==> src/rtl/adc_avg_pkg.sv <==
// Shared constants for the ADC sample averager and its integration with the
// pipelined-ADC correction stage: FSM state codes and default widths.
package adc_avg_pkg;

    // Corrected-sample width delivered by the correction stage.
    localparam int DW_DEFAULT = 13;

    // Width of the post-enable skip counter (SKIP is legal up to 63).
    localparam int SKIP_W = 6;

    // Acquisition FSM state codes.
    localparam logic [1:0] ST_IDLE = 2'd0;
    localparam logic [1:0] ST_SKIP = 2'd1;
    localparam logic [1:0] ST_ACC  = 2'd2;

endpackage

==> src/rtl/sync_fifo_fwft.sv <==
// Small synchronous first-word-fall-through FIFO. The head word is visible on
// rdata whenever the FIFO is not empty; rdata reads as zero while empty.
// A push while full is taken only when a pop happens in the same cycle.
module sync_fifo_fwft
    import adc_avg_pkg::*;
#(
    parameter int DW      = DW_DEFAULT,
    parameter int FIFO_AW = 3
) (
    input  logic               clk,
    input  logic               rst,
    input  logic               push,
    input  logic [DW-1:0]      wdata,
    input  logic               pop,
    output logic [DW-1:0]      rdata,
    output logic               full,
    output logic               empty,
    output logic [FIFO_AW:0]   level
);

    localparam int DEPTH = 1 << FIFO_AW;

    logic [DW-1:0]      mem [DEPTH];
    logic [FIFO_AW-1:0] wr_ptr;
    logic [FIFO_AW-1:0] rd_ptr;
    logic               do_pop;
    logic               do_push;

    assign empty   = (level == '0);
    assign full    = (level == (FIFO_AW+1)'(DEPTH));
    assign do_pop  = pop & ~empty;
    assign do_push = push & (~full | do_pop);
    assign rdata   = empty ? '0 : mem[rd_ptr];

    // Storage array: written on an accepted push, never reset.
    always_ff @(posedge clk) begin
        if (do_push) begin
            mem[wr_ptr] <= wdata;
        end
    end

    // Pointers wrap naturally; level carries one extra bit to tell full from empty.
    always_ff @(posedge clk or posedge rst) begin
        if (rst) begin
            wr_ptr <= '0;
            rd_ptr <= '0;
            level  <= '0;
        end else begin
            if (do_push) begin
                wr_ptr <= wr_ptr + 1'b1;
            end
            if (do_pop) begin
                rd_ptr <= rd_ptr + 1'b1;
            end
            case ({do_push, do_pop})
                2'b10:   level <= level + 1'b1;
                2'b01:   level <= level - 1'b1;
                default: level <= level;
            endcase
        end
    end

endmodule

==> src/rtl/adc_sample_avg.sv <==
// ADC sample averager: drops the stale words the correction pipeline emits
// after each enable, block-averages 2^AVG_LOG2 words, and queues the averages
// in a FWFT FIFO with a sticky overflow flag.
module adc_sample_avg
    import adc_avg_pkg::*;
#(
    parameter int DW       = DW_DEFAULT,
    parameter int AVG_LOG2 = 2,
    parameter int SKIP     = 6,
    parameter int FIFO_AW  = 3
) (
    input  logic               clk,
    input  logic               rst,
    input  logic               en,
    input  logic [DW-1:0]      din,
    output logic [DW-1:0]      dout,
    output logic               dout_valid,
    input  logic               dout_ready,
    output logic [FIFO_AW:0]   fifo_level,
    output logic               ovf,
    input  logic               clr_ovf
);

    localparam int AW = DW + AVG_LOG2;
    localparam int CW = (AVG_LOG2 > 0) ? AVG_LOG2 : 1;
    localparam logic [CW-1:0] LAST_CNT = CW'((1 << AVG_LOG2) - 1);

    logic [1:0]        state;
    logic [SKIP_W-1:0] skip_cnt;
    logic [CW-1:0]     smp_cnt;
    logic [AW-1:0]     acc;
    logic [AW-1:0]     sum;
    logic [DW-1:0]     avg;
    logic              last;
    logic              push;
    logic              pop;
    logic              full;
    logic              empty;
    logic              drop;

    // The accumulator is wide enough for 2^AVG_LOG2 full-scale words, so the
    // sum including the current word can never wrap.
    assign sum  = acc + AW'(din);
    assign avg  = DW'(sum >> AVG_LOG2);
    assign last = (smp_cnt == LAST_CNT);
    assign push = en & (state == ST_ACC) & last;
    assign pop  = dout_valid & dout_ready;
    assign drop = push & full & ~pop;

    assign dout_valid = ~empty;

    // Skip/accumulate control; dropping en abandons any partial block.
    always_ff @(posedge clk or posedge rst) begin
        if (rst) begin
            state    <= ST_IDLE;
            skip_cnt <= '0;
            smp_cnt  <= '0;
            acc      <= '0;
        end else if (!en) begin
            state    <= ST_IDLE;
            skip_cnt <= '0;
            smp_cnt  <= '0;
            acc      <= '0;
        end else begin
            case (state)
                ST_IDLE: begin
                    skip_cnt <= SKIP_W'(SKIP);
                    state    <= (SKIP == 0) ? ST_ACC : ST_SKIP;
                end
                ST_SKIP: begin
                    skip_cnt <= skip_cnt - 1'b1;
                    if (skip_cnt <= SKIP_W'(1)) begin
                        state <= ST_ACC;
                    end
                end
                ST_ACC: begin
                    if (last) begin
                        acc     <= '0;
                        smp_cnt <= '0;
                    end else begin
                        acc     <= sum;
                        smp_cnt <= smp_cnt + 1'b1;
                    end
                end
                default: state <= ST_IDLE;
            endcase
        end
    end

    // Sticky overflow: a drop in the same cycle as clr_ovf keeps the flag set.
    always_ff @(posedge clk or posedge rst) begin
        if (rst) begin
            ovf <= 1'b0;
        end else if (drop) begin
            ovf <= 1'b1;
        end else if (clr_ovf) begin
            ovf <= 1'b0;
        end
    end

    sync_fifo_fwft #(
        .DW      (DW),
        .FIFO_AW (FIFO_AW)
    ) u_fifo (
        .clk   (clk),
        .rst   (rst),
        .push  (push),
        .wdata (avg),
        .pop   (pop),
        .rdata (dout),
        .full  (full),
        .empty (empty),
        .level (fifo_level)
    );

endmodule
==> config.mk <==
export PLATFORM = asap7
export DESIGN_NAME = adc_sample_avg
export DESIGN_NICKNAME = d
export VERILOG_FILES = /design/src/rtl/adc_avg_pkg.sv /design/src/rtl/sync_fifo_fwft.sv /design/src/rtl/adc_sample_avg.sv
export SDC_FILE = /design/constraint.sdc
export NUM_CORES = 1
export LEC_CHECK = 0
export ABC_AREA = 1
export ABC_CLOCK_PERIOD_IN_PS = 1150
export BUFFER_PORTS_ARGS = -buffer_cell BUFx2_ASAP7_75t_R
export CAP_MARGIN = 20
export CORE_UTILIZATION = 50
export CORNER = TC
export CTS_BUF_LIST = BUFx4_ASAP7_75t_R
export CTS_CLUSTER_DIAMETER = 8
export DETAILED_ROUTE_END_ITERATION = 12
export HOLD_SLACK_MARGIN = 6.0
export PLACE_DENSITY = 0.75
export SYNTH_ARGS = -nofsm -noshare
export SYNTH_HDL_FRONTEND = slang
export SYNTH_HIERARCHICAL = 1
export SYNTH_MINIMUM_KEEP_SIZE = 0
export SYNTH_SLANG_ARGS = --single-unit
==> constraint.sdc <==
# times in ps, capacitances in fF
create_clock -name clk -period 1150 [get_ports clk]
set_input_delay 115 -clock clk [delete_from_list [all_inputs] [get_ports clk]]
set_output_delay 115 -clock clk [all_outputs]
set_load 2 [all_outputs]
==> results_dict.tcl, run 1 <==
set metrics [dict create \
    run_status "finished clean" \
    path_clk_slew_ps 28 \
    grt_pass1_vias 7761 \
    grt_usage 0.09018 \
    finalClockSkew_ps 7.145 \
    yosysSeqAreaShare 0.3564 \
    leakage_nw 118.1 \
    setup_viol 0 \
    cts-root-buf "BUFx4" \
    hold_violations 0 \
    ctsHtreeMaxLevel 4 \
    grt_pass1_wl_um 3726 \
    slew_viol_final 0 \
    portBuffers 36 \
    clock_path_buffers 2 \
    fin_ws_ps 583.6 \
    initial_core_util 0.5119 \
    end_kind "output port" \
    async_flop_share 0.2571 \
    first_pass_iters 4 \
    hpwl_um 1549 \
    finalPower_uw 428.8 \
    ir_drop_mv 1.253 \
    syn-instance-count 1004 \
    wl_per_cell_um 1.958 \
    cts_made_buffers 17 \
    yosys_register_bits 140 \
    drcViolationCount 0 \
    tritoncts "built" \
    relSlewSlack 0.2465 \
    fp-row-count 57 \
    overflow 0 \
    antenna-diode-count 0 \
    drv_cap 0 \
    vias 8343 \
    finalNetCount 1069 \
    clk_latency_ps 79 \
    path_class "reg2out" \
    worst_pin_slew_ps 241.1 \
    worstPathMaxFanout 28 \
    first_iter_violations 117 \
    die_height_um 17.71 \
    die_w_um 17.71 \
    arrival_ps 451 \
    clock-sinks 140 \
    postCtsSetupBuffers 0 \
    fmax_ghz 1.766 \
    startpoint_type "flip-flop" \
    avgSynthCellArea_um2 0.1229 \
    rsz0062_at_grt "no" \
    ctsHoldBuffers 0 \
    tns_ps 0 \
    viasPerCell 7.088 \
    drive_gt1_frac 0.1411 \
    grt_max_degree 55 \
    core_region_area_um2 241.0 \
    yosysWarnings 33 \
    drtAntennaViolNets 0 \
    fin_crit_ps 566.4 \
    post-route-period-util 0.4925 \
    wl_um 2305 \
    dieArea_um2 313.6 \
    hp-class "in2reg" \
    pin_count 37 \
    syn_to_final_growth_pct 6.299 \
    ys.flop_type "DFFHQNx1" \
    syn_area_um2 123.4 \
    gp_congestion 0.5424 \
    powerDensity_mw_per_mm2 3270 \
    yosys.cell_types.count 37 \
    pre_cts_ws_ps 598.1 \
    crit_required_ps 1035 \
    cts_resized 0 \
]
-- area by class of cell --
type,instances,area [um2]
tie,36,1.575
fill,1306,109.9
tap,114,3.324
clock buffer,17,1.735
sequential,140,43.97
inverter,181,8.034
multi-input combinational,630,66.79
timing repair buffer,44,3.441
clock inverter,15,2.274
-- cell usage in the layout, fill, tap and decap left out, drive strengths merged --
cell type	n
NAND3	5
AND3	20
AOI211	1
INV	193
TIEHI	36
DFFASRHQN	36
BUF	61
OA21	6
AOI21	24
AND2	11
AO32	4
NAND2	86
CKINVDC	3
AO21	128
DFFHQN	104
OAI22	1
OR3	20
AND5	1
FA	1
XNOR2	9
OAI21	225
NOR3	1
NOR2	49
XOR2	27
AO22	7
AOI22	1
OR2	3
-- state kept, by name (all words and copies together), names as in the netlist --
name,count
u_fifo/level,4
u_fifo/rd_ptr,3
smp_cnt,2
u_fifo/wr_ptr,3
ovf,1
state,2
u_fifo/mem,104
skip_cnt,6
acc,15
-- synthesized netlist by cell type, types with 6 or more instances --
cell | number | area share
XNOR2x2 | 9 | 0.012
XOR2x2 | 26 | 0.034
DFFHQNx1 | 104 | 0.25
NOR2x1 | 45 | 0.032
AND2x2 | 11 | 0.0078
INVx1 | 175 | 0.062
AOI21x1 | 24 | 0.023
AND3x1 | 20 | 0.014
OAI21x1 | 225 | 0.21
OA21x2 | 6 | 0.0050
NAND2x1 | 83 | 0.059
AO21x1 | 128 | 0.091
BUFx6f | 7 | 0.0083
DFFASRHQNx1 | 36 | 0.11
BUFx2 | 36 | 0.021
OR3x1 | 20 | 0.014
-- metal layers --
metal  track usage  vias up  wire [um]
M1               -     3305          -
M5         0.02213        0         54
M2          0.2051     4629        872
M6               0        0          0
M4         0.01895       41        185
M7               0        -          0
M3          0.1914      368       1193
-- critical path: stages, from the launching register on --
cell         delay [ps]
DFFASRHQNx1          58
BUFx3                45
INVx1               109
AO21x1               50
AO21x1               26
NAND2x1              16
OAI21x1              14
NOR2x1               15
BUFx2                23
-- where the power goes --
part / switching, mW / leakage, nW / internal (mW)
Combinational: 0.106 / 85.8 / 0.0692
Clock: 0.0651 / 4.11 / 0.0351
Sequential: 0.00827 / 28.2 / 0.145
Total: 0.180 / 118 / 0.249
-- logic make-up (layout without fill, tap and decap cells) --
logic type	Yosys count	after routing	synth area share
DFF	140	140	0.3564
xor gates and xnor gates	36	36	0.04692
buffers and inverters	232	257	0.1015
adders and majority gates	1	1	0.001654
and+or+nand+nor	196	196	0.1461
other	2	36	0.0007091
AOI/OAI and AO/OA	397	397	0.3467
-- stage by stage --
| stage | area, um2 | hold slack (ps) | utilization | std cells |
|---|---|---|---|---|
| 2_1_floorplan | 124.9 | 55.70 | - | 1038 |
| 3_3_place_gp | 126.9 | 61.09 | 0.5267 | 1144 |
| 3_5_place_dp | 126.9 | 60.17 | 0.5267 | 1144 |
| 4_1_cts | 130.9 | 41.45 | 0.5433 | 1176 |
| 5_1_grt | 131.1 | 38.61 | 0.5442 | 1177 |
| 6_report | 131.1 | 43.47 | 0.5442 | 1177 |
-- final timing paths --
| check | start | endpoint | slack (ps) | cells past startpoint |
|---|---|---|---|---|
| max | u_fifo/rd_ptr[1] | dout[3] | 584 | 8 |
| min | clr_ovf | ovf | 43 | 2 |
| max reg2reg | u_fifo/level[3] | u_fifo/wr_ptr[2] | 614 | 12 |
| min reg2reg | ovf | ovf | 60 | 1 |
| max in group asynchronous | rst | acc[6] | 1012 | 2 |
| min in group asynchronous | rst | u_fifo/rd_ptr[0] | 53 | 2 |
(Power assumes the default switching activity.)
==> inputs of run 2 (changes only) <==
--- a/config.mk
+++ b/config.mk
@@ -6,7 +6,7 @@
 export NUM_CORES = 1
 export LEC_CHECK = 0
 export ABC_AREA = 1
-export ABC_CLOCK_PERIOD_IN_PS = 1150
+export ABC_CLOCK_PERIOD_IN_PS = 545
 export BUFFER_PORTS_ARGS = -buffer_cell BUFx2_ASAP7_75t_R
 export CAP_MARGIN = 20
 export CORE_UTILIZATION = 50
==> constraint.sdc (replaced) <==
# times in ps, capacitances in fF
create_clock -name clk -period 545 [get_ports clk]
set_input_delay 54.5 -clock clk [delete_from_list [all_inputs] [get_ports clk]]
set_output_delay 54.5 -clock clk [all_outputs]
set_load 2 [all_outputs]
==> run 2 against run 1 <==
  * Critical path depth increased by 1
  * Total power up 110%
  * Non-clock buffer count is 8 higher
  * Global-route usage grew 0.28 points
  * Core utilization down 0.24 points
  * Register-to-register slack worse by 510 ps
  * Sequential share of layout area rose by 0.15 points
  * Wire length rose by 3.2%
  * First-iteration DRC count fell by 2.6%
  * Critical path type is now reg2reg
  * Critical endpoint is now u_fifo/mem[6][8]
  * Highest routed layer unchanged
==> results_dict.tcl, run 2 (synthesized netlist as in run 1, its figures left out) <==
set metrics [dict create \
    layout_common_cells "OAI21x1 (225), INVx1 (174), AO21x1 (128)" \
    leakage_nw 117.9 \
    arrival_ps 513 \
    pin_count 37 \
    finalNetCount 1077 \
    wl_per_cell_um 2.008 \
    final_common_cell "OAI21x1" \
    core_region_area_um2 241.0 \
    cts-root-buf "BUFx4" \
    grt_max_degree 55 \
    tns_ps 0 \
    die_height_um 17.71 \
    hpwl_um 1597 \
    drive_gt1_frac 0.1475 \
    crit_required_ps 613 \
    setup_viol 0 \
    postCtsSetupBuffers 0 \
    antenna-diode-count 0 \
    slew_viol_final 0 \
    fp-row-count 57 \
    fmax_ghz 2.247 \
    worstPathMaxFanout 39 \
    clk_latency_ps 76 \
    startpoint_type "flip-flop" \
    placed_cell_area_um2 127.3 \
    relSlewSlack 0.2625 \
    fin_crit_ps 445.0 \
    drtAntennaViolNets 0 \
    place_inst 1148 \
    final_util 0.5418 \
    gp_congestion 0.5609 \
    cp_top_family "simple AND/OR/NAND/NOR gates" \
    clock_path_buffers 2 \
    portBuffers 36 \
    drcViolationCount 0 \
    hold_violations 0 \
    stdcell_area_um2 130.6 \
    final_cells 1185 \
    path_buf_inv 3 \
    grt_pass1_wl_um 3827 \
    post-route-period-util 0.8165 \
    finalClockSkew_ps 6.219 \
    rsz0062_at_grt "no" \
    initial_core_util 0.5119 \
    wl_m4_um 204 \
    critical-path-slowest-cell "NAND2x2" \
    max_stage_delay_ps 83 \
    run_status "finished clean" \
    syn_to_final_growth_pct 5.837 \
    m2_length_um 889 \
    drv_cap 0 \
    die_w_um 17.71 \
    path_clk_slew_ps 27 \
    grt_pass1_vias 7827 \
    vias 8509 \
    clock-sinks 140 \
    viasPerCell 7.181 \
    dr_wl_m3_um 1241 \
    end_kind "flip-flop" \
    top_regs "u_fifo/mem x104, acc x15, skip_cnt x6" \
    path_cells "INVx1 > AND3x1 > AND3x1 > INVx1 > AOI21x1 > BUFx3 > NAND2x2 > OAI21x1 > OAI21x1" \
    dieArea_um2 313.6 \
    powerDensity_mw_per_mm2 6743 \
    path_class "reg2reg" \
    worst_pin_slew_ps 236.0 \
    hold_slack_ps 11.44 \
    tritoncts "built" \
    cts_made_buffers 17 \
    overflow 0 \
    first_pass_iters 3 \
    ctsHtreeMaxLevel 4 \
    hp-class "in2async" \
    grt_usage 0.09295 \
    max_flop_register "u_fifo/mem" \
    largest_register_ffs 104 \
    wl_um 2379 \
    first_iter_violations 114 \
    ir_drop_mv 2.340 \
]
## run 2: where the power goes
| part | leakage, nW | internal (mW) | switching [mW] | total [mW] |
|---|---|---|---|---|
| clock | 3.24 | 0.0708 | 0.116 | 0.187 |
| combinational | 86.5 | 0.144 | 0.226 | 0.370 |
| sequential | 28.2 | 0.306 | 0.0177 | 0.324 |
| total | 118 | 0.521 | 0.360 | 0.881 |
## run 2: worst reg2reg max path: stages (launching register included)
cell,delay (ps)
DFFASRHQNx1,79
INVx1,25
AND3x1,38
AND3x1,50
INVx1,26
AOI21x1,26
BUFx3,44
NAND2x2,84
OAI21x1,50
OAI21x1,16
## run 2: path summary, 6_finish.rpt
kind | start | endpoint | slack [ps] | cells past startpoint
max | state[1] | u_fifo/mem[6][8] | 100 | 9
min | rst | u_fifo/level[1] | 11 | 3
max reg2reg | state[1] | u_fifo/mem[6][8] | 100 | 9
min reg2reg | ovf | ovf | 58 | 1
max in group asynchronous | rst | acc[10] | 448 | 3
min in group clk | clr_ovf | ovf | 15 | 4
## run 2: through the flow
| stage | power (mW) | worst slack [ps] |
|---|---|---|
| finish | 0.8805 | 99.99 |
| global placement | 0.7028 | 123.2 |
| floorplan | 0.6558 | 109.8 |
| detailed placement | 0.7049 | 115.3 |
| global route | 0.9094 | 82.59 |
| CTS | 0.8817 | 101.4 |
## run 2: what timing repair did
action,4_1_cts,5_1_grt
gates resized for setup,0,0
hold buffers,4,1
endpoints found under the hold margin,12,1
## run 2: final cells by class
class / count / area, um2
fill: 1309 / 110.4
multi-input combinational: 630 / 66.79
sequential: 140 / 43.97
inverter: 181 / 8.034
timing repair buffer: 52 / 4.010
tap: 114 / 3.324
clock buffer: 19 / 1.939
tie: 36 / 1.575
clock inverter: 13 / 0.9331
## run 2: metal layers
layer	global-route usage	vias up	share of wire
M7	0	-	0
M6	0	0	0
M5	0.02085	0	0.018
M4	0.01796	46	0.086
M3	0.1993	447	0.52
M2	0.2123	4695	0.37
M1	-	3321	-
